`config.mk`:
```
export PLATFORM = ihp-sg13g2
export DESIGN_NAME = dco_code_ctrl
export DESIGN_NICKNAME = d
export VERILOG_FILES = /design/src/rtl/adpll_pkg.sv /design/src/rtl/therm_dec.sv /design/src/rtl/dco_code_ctrl.sv
export SDC_FILE = /design/constraint.sdc
export NUM_CORES = 1
export LEC_CHECK = 0
export ABC_AREA = 0
export BUFFER_PORTS_ARGS = -buffer_cell sg13g2_buf_2
export CORE_MARGIN = 24
export CORE_UTILIZATION = 43
export DETAILED_ROUTE_END_ITERATION = 7
export HOLD_SLACK_MARGIN = 0.02
export PLACE_DENSITY = 0.69
export SLEW_MARGIN = 0
export SYNTH_ARGS = -nofsm -noshare
export SYNTH_HDL_FRONTEND = slang
export SYNTH_HIERARCHICAL = 1
export SYNTH_SLANG_ARGS = --single-unit
```
`constraint.sdc`:
```
create_clock -name i_clk -period 2.4 [get_ports i_clk]
set_input_delay 0.36 -clock i_clk [delete_from_list [all_inputs] [get_ports i_clk]]
set_output_delay 0.36 -clock i_clk [all_outputs]
set_load 0.05 [all_outputs]
```
`src/rtl/adpll_pkg.sv`:
```
// Shared types and constants for the ADPLL coarse-code control path.
//   CODE_W  : width of the binary DCO code
//   THERM_W : width of the thermometer control word (one bit per delay stage)
//   state_e : controller FSM states
//   dir_e   : decision direction (NONE doubles as HOLD for a single decision)
package adpll_pkg;

    localparam int unsigned CODE_W  = 7;
    localparam int unsigned THERM_W = 128;

    typedef enum logic [1:0] {IDLE, SEARCH, TRACK} state_e;

    typedef enum logic [1:0] {NONE, UP, DN} dir_e;

    // Both or neither asserted is treated as no move.
    function automatic dir_e decode_dir(input logic up, input logic dn);
        if (up && !dn) begin
            return UP;
        end else if (dn && !up) begin
            return DN;
        end
        return NONE;
    endfunction

endpackage

```
`src/rtl/therm_dec.sv`:
```
// 7-to-128 thermometer decoder for the DCO coarse control word.
//   i_code  : binary code, 0..127
//   o_therm : o_therm[i] = (i <= i_code); bit 0 is always set
module therm_dec
    import adpll_pkg::*;
(
    input  logic [CODE_W-1:0]  i_code,
    output logic [THERM_W-1:0] o_therm
);

    always_comb begin
        o_therm = '0;
        for (int i = 0; i < THERM_W; i++) begin
            o_therm[i] = (i <= int'(i_code));
        end
    end

endmodule

```
`src/rtl/dco_code_ctrl.sv`:
```
// Frequency-acquisition / tracking controller for the ADPLL DCO coarse code.
// Binary search from INIT_CODE with halving steps, then +/-1 tracking with a
// reversal-based lock detector.
//   i_clk        : reference/decision clock
//   i_reset      : synchronous, active-high reset
//   i_enable     : 1 = run loop, 0 = return to IDLE and stop the DCO
//   i_pd_valid   : decision strobe; i_pd_up/i_pd_dn valid only when high
//   i_pd_up      : DCO too slow, raise code
//   i_pd_dn      : DCO too fast, lower code
//   o_dco_run    : DCO run/stop (0 = stopped)
//   o_code       : current binary code
//   o_therm      : thermometer decode of o_code
//   o_searching  : high while in SEARCH
//   o_locked     : lock indicator
module dco_code_ctrl
    import adpll_pkg::*;
#(
    parameter int unsigned INIT_CODE  = 64,
    parameter int unsigned INIT_STEP  = 32,
    parameter int unsigned SETTLE_CYC = 3,
    parameter int unsigned LOCK_CNT   = 4
) (
    input  logic               i_clk,
    input  logic               i_reset,
    input  logic               i_enable,
    input  logic               i_pd_valid,
    input  logic               i_pd_up,
    input  logic               i_pd_dn,
    output logic               o_dco_run,
    output logic [CODE_W-1:0]  o_code,
    output logic [THERM_W-1:0] o_therm,
    output logic               o_searching,
    output logic               o_locked
);

    localparam int unsigned SETTLE_W = (SETTLE_CYC > 0) ? $clog2(SETTLE_CYC + 1) : 1;
    localparam int unsigned LOCK_W   = (LOCK_CNT > 0) ? $clog2(LOCK_CNT + 1) : 1;

    localparam logic [CODE_W-1:0]   CODE_INIT  = CODE_W'(INIT_CODE);
    localparam logic [CODE_W-1:0]   STEP_INIT  = CODE_W'(INIT_STEP);
    localparam logic [CODE_W-1:0]   CODE_MAX   = '1;
    localparam logic [SETTLE_W-1:0] SETTLE_MAX = SETTLE_W'(SETTLE_CYC);
    localparam logic [LOCK_W-1:0]   LOCK_MAX   = LOCK_W'(LOCK_CNT);

    state_e              r_state,    w_state_nxt;
    logic [CODE_W-1:0]   r_code,     w_code_nxt;
    logic [CODE_W-1:0]   r_step,     w_step_nxt;
    logic [SETTLE_W-1:0] r_settle,   w_settle_nxt;
    logic [LOCK_W-1:0]   r_lock_cnt, w_lock_cnt_nxt;
    dir_e                r_last_dir, w_last_dir_nxt;

    logic                w_decision;
    dir_e                w_dir;
    logic [CODE_W-1:0]   w_delta;
    logic [CODE_W:0]     w_sum;
    logic [CODE_W:0]     w_diff;
    logic [CODE_W-1:0]   w_code_up;
    logic [CODE_W-1:0]   w_code_dn;
    logic [LOCK_W-1:0]   w_lock_inc;

    assign w_decision = i_pd_valid && (r_settle == '0);
    assign w_dir      = decode_dir(i_pd_up, i_pd_dn);
    assign w_delta    = (r_state == SEARCH) ? r_step : CODE_W'(1);

    // One extra bit so overflow/underflow is visible and can be clamped.
    assign w_sum      = {1'b0, r_code} + {1'b0, w_delta};
    assign w_diff     = {1'b0, r_code} - {1'b0, w_delta};
    assign w_code_up  = w_sum[CODE_W] ? CODE_MAX : w_sum[CODE_W-1:0];
    assign w_code_dn  = w_diff[CODE_W] ? '0 : w_diff[CODE_W-1:0];
    assign w_lock_inc = (r_lock_cnt == LOCK_MAX) ? r_lock_cnt : r_lock_cnt + LOCK_W'(1);

    always_comb begin
        w_state_nxt    = r_state;
        w_code_nxt     = r_code;
        w_step_nxt     = r_step;
        w_settle_nxt   = r_settle;
        w_lock_cnt_nxt = r_lock_cnt;
        w_last_dir_nxt = r_last_dir;

        if (!i_enable) begin
            w_state_nxt    = IDLE;
            w_code_nxt     = CODE_INIT;
            w_step_nxt     = STEP_INIT;
            w_settle_nxt   = '0;
            w_lock_cnt_nxt = '0;
            w_last_dir_nxt = NONE;
        end else begin
            unique case (r_state)
                IDLE: begin
                    w_state_nxt  = SEARCH;
                    w_settle_nxt = SETTLE_MAX;
                end
                SEARCH, TRACK: begin
                    if (w_decision) begin
                        w_settle_nxt = SETTLE_MAX;
                        if (w_dir == UP) begin
                            w_code_nxt = w_code_up;
                        end else if (w_dir == DN) begin
                            w_code_nxt = w_code_dn;
                        end

                        if (r_state == SEARCH) begin
                            w_step_nxt = r_step >> 1;
                            if (r_step == CODE_W'(1)) begin
                                w_state_nxt = TRACK;
                            end
                        end else begin
                            // HOLD or reversal builds confidence; a repeat of the
                            // previous direction means we are still slewing.
                            // The first move after entering TRACK has no history.
                            if (w_dir == NONE) begin
                                w_lock_cnt_nxt = w_lock_inc;
                            end else if (r_last_dir == w_dir) begin
                                w_lock_cnt_nxt = '0;
                            end else if (r_last_dir != NONE) begin
                                w_lock_cnt_nxt = w_lock_inc;
                            end
                            if (w_dir != NONE) begin
                                w_last_dir_nxt = w_dir;
                            end
                        end
                    end else if (r_settle != '0) begin
                        w_settle_nxt = r_settle - SETTLE_W'(1);
                    end
                end
                default: begin
                    w_state_nxt = IDLE;
                end
            endcase
        end
    end

    always_ff @(posedge i_clk) begin
        if (i_reset) begin
            r_state    <= IDLE;
            r_code     <= CODE_INIT;
            r_step     <= STEP_INIT;
            r_settle   <= '0;
            r_lock_cnt <= '0;
            r_last_dir <= NONE;
        end else begin
            r_state    <= w_state_nxt;
            r_code     <= w_code_nxt;
            r_step     <= w_step_nxt;
            r_settle   <= w_settle_nxt;
            r_lock_cnt <= w_lock_cnt_nxt;
            r_last_dir <= w_last_dir_nxt;
        end
    end

    assign o_dco_run   = (r_state != IDLE);
    assign o_searching = (r_state == SEARCH);
    assign o_locked    = (r_lock_cnt == LOCK_MAX);
    assign o_code      = r_code;

    therm_dec u_therm_dec (
        .i_code  (r_code),
        .o_therm (o_therm)
    );

endmodule

```
==> impl_metrics.csv, run 1 <==
group,metric,value,unit
clock_tree,htree_levels,2,
worst_setup_path,regToRegSetupSlack,0.74,ns
clock_tree,root_buffer,"buf_4",
job,max-cap-violations,0,
sta,max_freq,517,MHz
routing,vias,4169,
power_and_ir_drop,combPwrFrac,18.1,%
power_and_ir_drop,vdd_ir_drop_max,1.99,mV
sta,finalCritPeriodShare,80.5,%
synth,synth_top_area_share,20.0,%
synth,netlist_area,0.00538,sq mm
power_and_ir_drop,switching_share,24.5,%
global_routing,gr-total-overflow,0,
die,fp.dieW,160,um
worst_setup_path,startpoint_type,"flip-flop",
die,core_region_area,0.0118,sq mm
routing,drt-metal2-wl,10000,um
hold_path,holdCritPathClass,"reg2reg",
synth,synth-seq-cells,22,
routing,drt_iter0_markers,418,
die,tap_cells,0,
placed_design,gp_congestion,0.593,
clock_tree,clk_latency,0.20,ns
sta,setup_tns,0,ns
worst_setup_path,critPathArrivalTime,1.57,ns
cells_and_area,nFillCells,740,
global_routing,grt_max_degree,9,
power_and_ir_drop,leakage,327,nW
synth,yosysTopAreaCell,"dfrbpq_1",
sta,relSlewSlack,84.9,%
clock_tree,cts_tree,"built",
clock_tree,post_cts_resized,0,
global_routing,grt_usage,9.38,%
sta,finalSetupViolCount,0,
global_routing,grt_pass1_vias,3920,
cells_and_area,nNetsFinal,683,
global_routing,grt_pass1_wl,27900,um
routing,ant_nets,0,
die,dieArea,0.0255,sq mm
routing,drtPass1Iterations,5,
worst_setup_path,r2r_end,"o_code[4]",
die,io_pins,144,
sta,tightest_slew,0.378,ns
routing,viasPerCell,6.16,
sta,skew,0.00521,ns
power_and_ir_drop,clkPwrFrac,21.0,%
power_and_ir_drop,switchingPower,0.000200,W
worst_setup_path,path_max_fanout,8,
clock_tree,cts_hold_buffers,0,
power_and_ir_drop,p_total,0.000817,W
die,initial_utilization,45.6,%
synth,avgSynthCellArea,11.0,sq um
synth,ys_seq_area_share,20.0,%
placed_design,io_buffers,142,
power_and_ir_drop,power_density,119,mW/mm^2
sta,drv_fanout,0,
routing,wl_metal4,1030,um
clock_tree,cts_buffer_depth,2,
worst_setup_path,rr_worst_depth,8,
clock_tree,postCtsSetupRepairBufs,0,
power_and_ir_drop,p_int,0.000616,W
hold_path,min_delay_path_depth,2,
power_and_ir_drop,pwr-share-seq,60.9,%
die,rows,28,
hold_path,hp-start,"r_lock_cnt[2]",
routing,detail_route.wl_per_cell,27.1,um
worst_setup_path,timing.rr.start,"o_code[0]",
synth,synthDistinctLibCells,38,
worst_setup_path,required,2.04,ns
status,status,"complete, no violations",
cells_and_area,drive_gt1_share,24.2,%
sta,finalCriticalPeriod,1.93,ns
cells_and_area,antenna_cells,0,
routing,wirelength,18400,um
sta,report.final.hold_viol_count,0,
clock_tree,cts.reportedPaths.clkPinSlew,0.05,ns
placed_design,dp.final_hpwl,15500,um
synth,syn_inst,490,
die,die_height,160,um
worst_setup_path,path_class,"reg2out",
synth,ys_warn_count,4,
cells_and_area,final_common_cell,"buf_2",
cells_and_area,final_cell_mix,"143 x buf_2, 76 x o21ai_1, 76 x a21oi_1",
synth,synthTopCellsByArea,"dfrbpq_1 20%, a21oi_1 13%, o21ai_1 13%",
clock_tree,cts_sinks,22,
hold_path,hold_end,"r_lock_cnt[2]",
global_routing,antenna_found_initial,0,
sta,rsz0062_at_grt,"false",
routing,metal3_length,7340,um
cells_and_area,areaGrowthSynthToFinish,27.9,%
clock_tree,numCtsBuffers,5,
routing,drc,0,
sta,slew_violations,0,
worst_setup_path,end_kind,"primary output",
-- synthesized netlist by cell type (all sizes together) --
library cell	instances
and3	2
nor2b	11
o21ai	76
nor3	16
nor4	3
or2	6
nor2	59
xnor2	6
a21oi	77
nand3	9
inv	30
xor2	3
dfrbpq	22
nand4	1
a22oi	7
tiehi	2
mux2	2
or4	1
buf	36
a221oi	14
nand2	65
a21o	10
and2	16
or3	2
nand3b	5
nand2b	9
-- worst max path at each step --
stage	from	depth (start not counted)	endpoint	slack, ns
2_1_floorplan	o_code[5]	4	o_therm[105]	0.68
3_3_place_gp	o_code[5]	8	o_therm[117]	0.72
3_5_place_dp	o_code[5]	8	o_therm[117]	0.70
4_1_cts	o_code[5]	8	o_therm[117]	0.47
5_1_grt	o_code[6]	8	o_therm[12]	0.33
6_report	o_code[5]	8	o_therm[117]	0.47
-- stage by stage --
step	instance area (sq um)	utilization, %	setup WS [ns]	hold slack, ns	cells
CTS	6880	58.4	0.474	0.328	677
detailed placement	6790	57.7	0.701	0.313	670
global route	6880	58.4	0.332	0.346	677
global placement	6790	57.7	0.723	0.304	670
finish	6880	58.4	0.467	0.326	677
floorplan	5530	-	0.680	0.290	511
-- worst max-delay path: stages (launching register included) --
cell and delay [ns]:
dfrbpq_1 0.28, buf_1 0.19, buf_4 0.16, nand2_2 0.11
inv_1 0.13, nand2_2 0.09, buf_1 0.15, a21oi_1 0.09
buf_2 0.17
-- kinds of logic after synthesis --
group,Yosys count,synth area share [%]
xor gates and xnor gates,9,2.43
AOI/OAI and AO/OA,184,33.5
other,2,0.270
muxes,2,0.675
and+or+nand+nor,205,32.2
buffers and inverters,66,10.9
DFF,22,20.0
-- sequential cells by signal (all words and copies together), names as in the netlist --
name / cells
r_settle: 2
r_lock_cnt: 3
o_code: 7
r_last_dir: 2
r_step: 6
r_state: 2
-- power groups by stage --
stage	clock [W]	sequential, W	combinational (W)
finish	0.000172	0.000497	0.000148
CTS	0.000177	0.000497	0.000145
global route	0.000193	0.000497	0.000160
detailed placement	0	0.000504	0.000145
global placement	0	0.000504	0.000143
floorplan	0	0.000505	0.000105
-- layout make-up --
cell class              count  area (sq um)  share of cell area (%)
multi-input cells         400          3700                    53.8
repair buffers            195          1680                    24.5
flip-flops and latches     22          1080                    15.7
inverters                  30           171                    2.48
tie cells                  23           167                    2.43
clock buffers               5          72.6                    1.06
clock inverters             2          10.9                   0.158
-- metal layers --
metal	GRT usage, %	up-vias	share of wire [%]
Metal3	13.2	181	40
Metal2	25.2	1945	54
Metal1	-	2043	-
Metal5	0	-	0
Metal4	0.594	0	5.6
No activity file was read; power rests on OpenSTA's default activity.
==> run 2: changes to the inputs <==
Clock period 2.4 ns to 1.9 ns, I/O delays scaled along.
==> impl_metrics.csv, run 2 (synthesis results as in run 1) <==
group,metric,value,unit
die,dieArea,0.0255,sq mm
worst_setup_path,required,1.62,ns
die,core_region_area,0.0118,sq mm
cells_and_area,final_common_cell,"buf_2",
worst_setup_path,regToRegSetupSlack,0.20,ns
cells_and_area,areaGrowthSynthToFinish,28.0,%
sta,drv_fanout,0,
cells_and_area,largest_reg_flops,7,
clock_tree,cts_buffer_depth,2,
clock_tree,postCtsSetupRepairBufs,0,
die,rows,28,
worst_setup_path,crit_top_cell,"buf_1",
clock_tree,cts_hold_buffers,0,
routing,viasPerCell,6.03,
sta,report.final.hold_viol_count,0,
sta,slew_violations,0,
clock_tree,cts_tree,"built",
placed_design,io_buffers,142,
clock_tree,cts_sinks,22,
routing,detail_route.wl_per_cell,26.5,um
status,status,"complete, no violations",
worst_setup_path,critPathTopFamily,"simple AND/OR/NAND/NOR gates",
job,max-cap-violations,0,
clock_tree,cts.reportedPaths.clkPinSlew,0.04,ns
sta,finalCriticalPeriod,1.79,ns
worst_setup_path,end_kind,"primary output",
die,io_pins,144,
global_routing,grt_pass1_wl,27500,um
clock_tree,post_cts_resized,0,
routing,drt_iter0_markers,345,
worst_setup_path,slowest_stage,"nand3_1",
placed_design,gp_congestion,0.588,
sta,max_freq,559,MHz
die,fp.dieW,160,um
global_routing,gr-total-overflow,0,
clock_tree,numCtsBuffers,5,
die,die_height,160,um
sta,finalCritPeriodShare,94.2,%
die,tap_cells,0,
placed_design,dp.final_hpwl,15000,um
sta,finalSetupViolCount,0,
cells_and_area,final_cell_mix,"146 x buf_2, 76 x o21ai_1, 76 x a21oi_1",
worst_setup_path,path_max_fanout,7,
worst_setup_path,critPathBufInv,3,
global_routing,grt_max_degree,9,
cells_and_area,drive_gt1_share,24.5,%
global_routing,grt_usage,9.18,%
die,initial_utilization,45.6,%
clock_tree,htree_levels,2,
global_routing,grt_pass1_vias,3972,
sta,skew,0.00607,ns
sta,setup_tns,0,ns
routing,vias,4087,
power_and_ir_drop,leakage,325,nW
worst_setup_path,max_stage_delay,0.28,ns
worst_setup_path,path_class,"reg2out",
global_routing,antenna_found_initial,0,
clock_tree,clk_latency,0.19,ns
routing,drtPass1Iterations,5,
worst_setup_path,critPathArrivalTime,1.51,ns
routing,wirelength,18000,um
routing,drc,0,
worst_setup_path,startpoint_type,"flip-flop",
cells_and_area,nNetsFinal,684,
power_and_ir_drop,power_density,149,mW/mm^2
hold_path,holdCritPathClass,"in2reg",
cells_and_area,antenna_cells,0,
sta,rsz0062_at_grt,"false",
clock_tree,root_buffer,"buf_4",
sta,tightest_slew,0.423,ns
power_and_ir_drop,p_total,0.00102,W
power_and_ir_drop,vdd_ir_drop_max,2.19,mV
sta,relSlewSlack,83.1,%
routing,ant_nets,0,
worst_setup_path,critical_path.cell_chain,"buf_1, buf_1, nand3_1, nor2_1, and3_1, buf_2",
[run 2: cell count changes in the layout (fill, tap and decap cells not counted)]
cell,delta
buf_2,+3
buf_1,-1
buf_4,-1
[run 2: final timing paths]
check / startpoint / end / cells after the start
max: o_code[1] / o_therm[127] / 6
min: i_enable / r_settle[1] / 3
max reg2reg: r_state[1] / o_code[1] / 9
min reg2reg: r_lock_cnt[2] / r_lock_cnt[2] / 2
[run 2: worst register-to-register path, stage delays in order (launching register included)]
cell and delay (ns):
dfrbpq_1 0.20, nand2b_2 0.14, inv_4 0.06, buf_1 0.15, a21oi_2 0.12, nor2_1 0.05, a221oi_1 0.39, a21oi_1 0.16
or3_1 0.18, a221oi_1 0.13
[run 2: per-stage QoR]
| step | instance area (sq um) | util [%] | worst slack, ns | instances | hold slack (ns) |
|---|---|---|---|---|---|
| floorplan | 5530 | - | 0.255 | 511 | 0.290 |
| CTS | 6880 | 58.4 | 0.125 | 678 | 0.294 |
| finish | 6880 | 58.4 | 0.110 | 678 | 0.295 |
| global route | 6880 | 58.4 | 0.000732 | 678 | 0.298 |
| global placement | 6800 | 57.7 | 0.305 | 671 | 0.304 |
| detailed placement | 6800 | 57.7 | 0.242 | 671 | 0.308 |
[run 2: per-layer routing]
metal / vias up / routed length, um / GRT usage (%) / part of all wire, %
Metal1: 2048 / - / - / -
Metal2: 1852 / 9750 / 24.4 / 54
Metal3: 178 / 7200 / 13.4 / 40
Metal4: 9 / 964 / 0.210 / 5.4
Metal5: - / 67 / 0 / 0.37
[run 2: cell type report]
class,count,area [sq um]
Multi-Input combinational cell,400,3700
Fill cell,746,4900
Timing Repair Buffer,196,1690
Clock inverter,2,10.9
Sequential cell,22,1080
Clock buffer,5,72.6
Inverter,30,171
Tie cell,23,167
[run 2: where the power goes]
group          internal, W  switching, W
logic            0.0000528      0.000131
registers         0.000624    0.00000407
clock network     0.000100      0.000111
==> run 3: changes to the inputs <==
Settings changed: BUFFER_PORTS_ARGS -buffer_cell sg13g2_buf_2 to not set, DONT_BUFFER_PORTS set to 1, PLACE_DENSITY 0.69 to 0.55.
==> impl_metrics.csv, run 3 (synthesis results as in run 1) <==
group,metric,value,unit
status,status,"complete, no violations",
cells_and_area,areaGrowthSynthToFinish,43.0,%
worst_setup_path,timing.rr.start,"r_state[1]",
hold_path,hold_end,"r_last_dir[0]",
routing,vias,4125,
routing,viasPerCell,6.12,
clock_tree,clk_latency,0.20,ns
routing,detail_route.wl_per_cell,28.0,um
sta,max_freq,570,MHz
clock_tree,htree_levels,2,
worst_setup_path,path_max_fanout,6,
die,dieArea,0.0255,sq mm
global_routing,grt_max_degree,9,
sta,tightest_slew,0.457,ns
clock_tree,cts_sinks,22,
sta,finalSetupViolCount,0,
placed_design,gp_congestion,0.618,
global_routing,gr-total-overflow,0,
die,die_height,160,um
clock_tree,cts_hold_buffers,0,
power_and_ir_drop,p_total,0.00103,W
cells_and_area,utilization,65.2,%
hold_path,holdCritPathClass,"in2reg",
routing,ant_nets,0,
sta,rsz0062_at_grt,"false",
worst_setup_path,rr_worst_depth,8,
placed_design,io_buffers,0,
global_routing,grt_usage,9.85,%
cells_and_area,nNetsFinal,680,
sta,finalCriticalPeriod,1.76,ns
sta,drv_fanout,0,
routing,wirelength,18900,um
clock_tree,root_buffer,"buf_4",
hold_path,hp-start,"i_pd_up",
sta,slew_violations,0,
worst_setup_path,path_class,"reg2out",
global_routing,grt_pass1_vias,4012,
sta,report.final.hold_viol_count,0,
cells_and_area,antenna_cells,0,
clock_tree,cts_tree,"built",
routing,drc,0,
die,io_pins,144,
worst_setup_path,r2r_end,"o_code[5]",
sta,relSlewSlack,81.8,%
power_and_ir_drop,vdd_ir_drop_max,2.25,mV
sta,setup_tns,0,ns
global_routing,grt_pass1_wl,28900,um
clock_tree,cts.reportedPaths.clkPinSlew,0.05,ns
routing,drt_iter0_markers,384,
die,core_region_area,0.0118,sq mm
cells_and_area,final_cell_mix,"76 x o21ai_1, 75 x a21oi_1, 70 x buf_1",
die,tap_cells,0,
sta,finalCritPeriodShare,92.4,%
clock_tree,numCtsBuffers,5,
global_routing,antenna_found_initial,0,
power_and_ir_drop,power_density,134,mW/mm^2
cells_and_area,largest_reg_flops,7,
sta,skew,0.00859,ns
placed_design,dp.final_hpwl,16100,um
die,fp.dieW,160,um
job,max-cap-violations,0,
clock_tree,cts_buffer_depth,2,
worst_setup_path,end_kind,"primary output",
power_and_ir_drop,leakage,305,nW
cells_and_area,nFillCells,689,
die,rows,28,
cells_and_area,final_common_cell,"o21ai_1",
cells_and_area,drive_gt1_share,21.2,%
die,initial_utilization,45.6,%
routing,drtPass1Iterations,4,
worst_setup_path,startpoint_type,"flip-flop",
worst_setup_path,critPathArrivalTime,1.47,ns
hold_path,min_delay_path_depth,2,
worst_setup_path,required,1.62,ns
worst_setup_path,regToRegSetupSlack,0.17,ns
run 3: cell types whose count changed in the layout (fill, tap and decap cells not counted), sizes merged:
| cell | before | now |
|---|---|---|
| buf | 201 | 197 |
run 3: how the worst max path moves through the flow:
| stage | from | endpoint | depth (start not counted) |
|---|---|---|---|
| finish | o_code[1] | o_therm[63] | 5 |
| global route | o_code[1] | o_code[1] | 9 |
| CTS | o_code[0] | o_therm[75] | 6 |
| detailed placement | r_state[1] | o_code[1] | 9 |
| global placement | r_state[1] | o_code[5] | 8 |
| floorplan | o_code[5] | o_therm[105] | 4 |
run 3: routing by layer:
layer   global-route usage [%]  share of wire, %  wire, um
Metal5                       0              0.13        24
Metal4                  0.0873               5.3       998
Metal3                    14.5                42      7840
Metal2                    26.1                53     10000
run 3: repair_timing:
action	CTS	global route
gates resized for setup	0	1
setup buffers	0	1
endpoints found under the setup margin	0	5
run 3: area by class of cell:
class                   count  area (sq um)  share of cell area (%)
clock inverters             2          10.9                   0.142
multi-input cells         400          3700                    48.2
flip-flops and latches     22          1080                    14.0
repair buffers            192          2490                    32.4
tie cells                  23           167                    2.17
inverters                  30           171                    2.22
clock buffers               5          72.6                   0.944
run 3: power breakdown:
part	switching (W)	internal (W)
registers	0.00000356	0.000624
logic	0.000132	0.0000589
clock network	0.000113	0.000100
run 3: stage by stage:
stage               std cells  cell area, sq um  worst slack (ns)  hold slack (ns)
floorplan                 511              5530             0.255            0.290
global placement          666              7590             0.299            0.300
detailed placement        666              7590             0.184            0.317
CTS                       673              7670             0.117            0.218
global route              674              7690           0.00214            0.217
finish                    674              7690             0.145            0.221
run 3: worst max-delay path, cell delays in order, from the launching register on:
cell and delay, ns:
dfrbpq_1 0.22, buf_1 0.16, buf_1 0.17, nand3_1 0.29, nor2_1 0.14, a21o_1 0.29
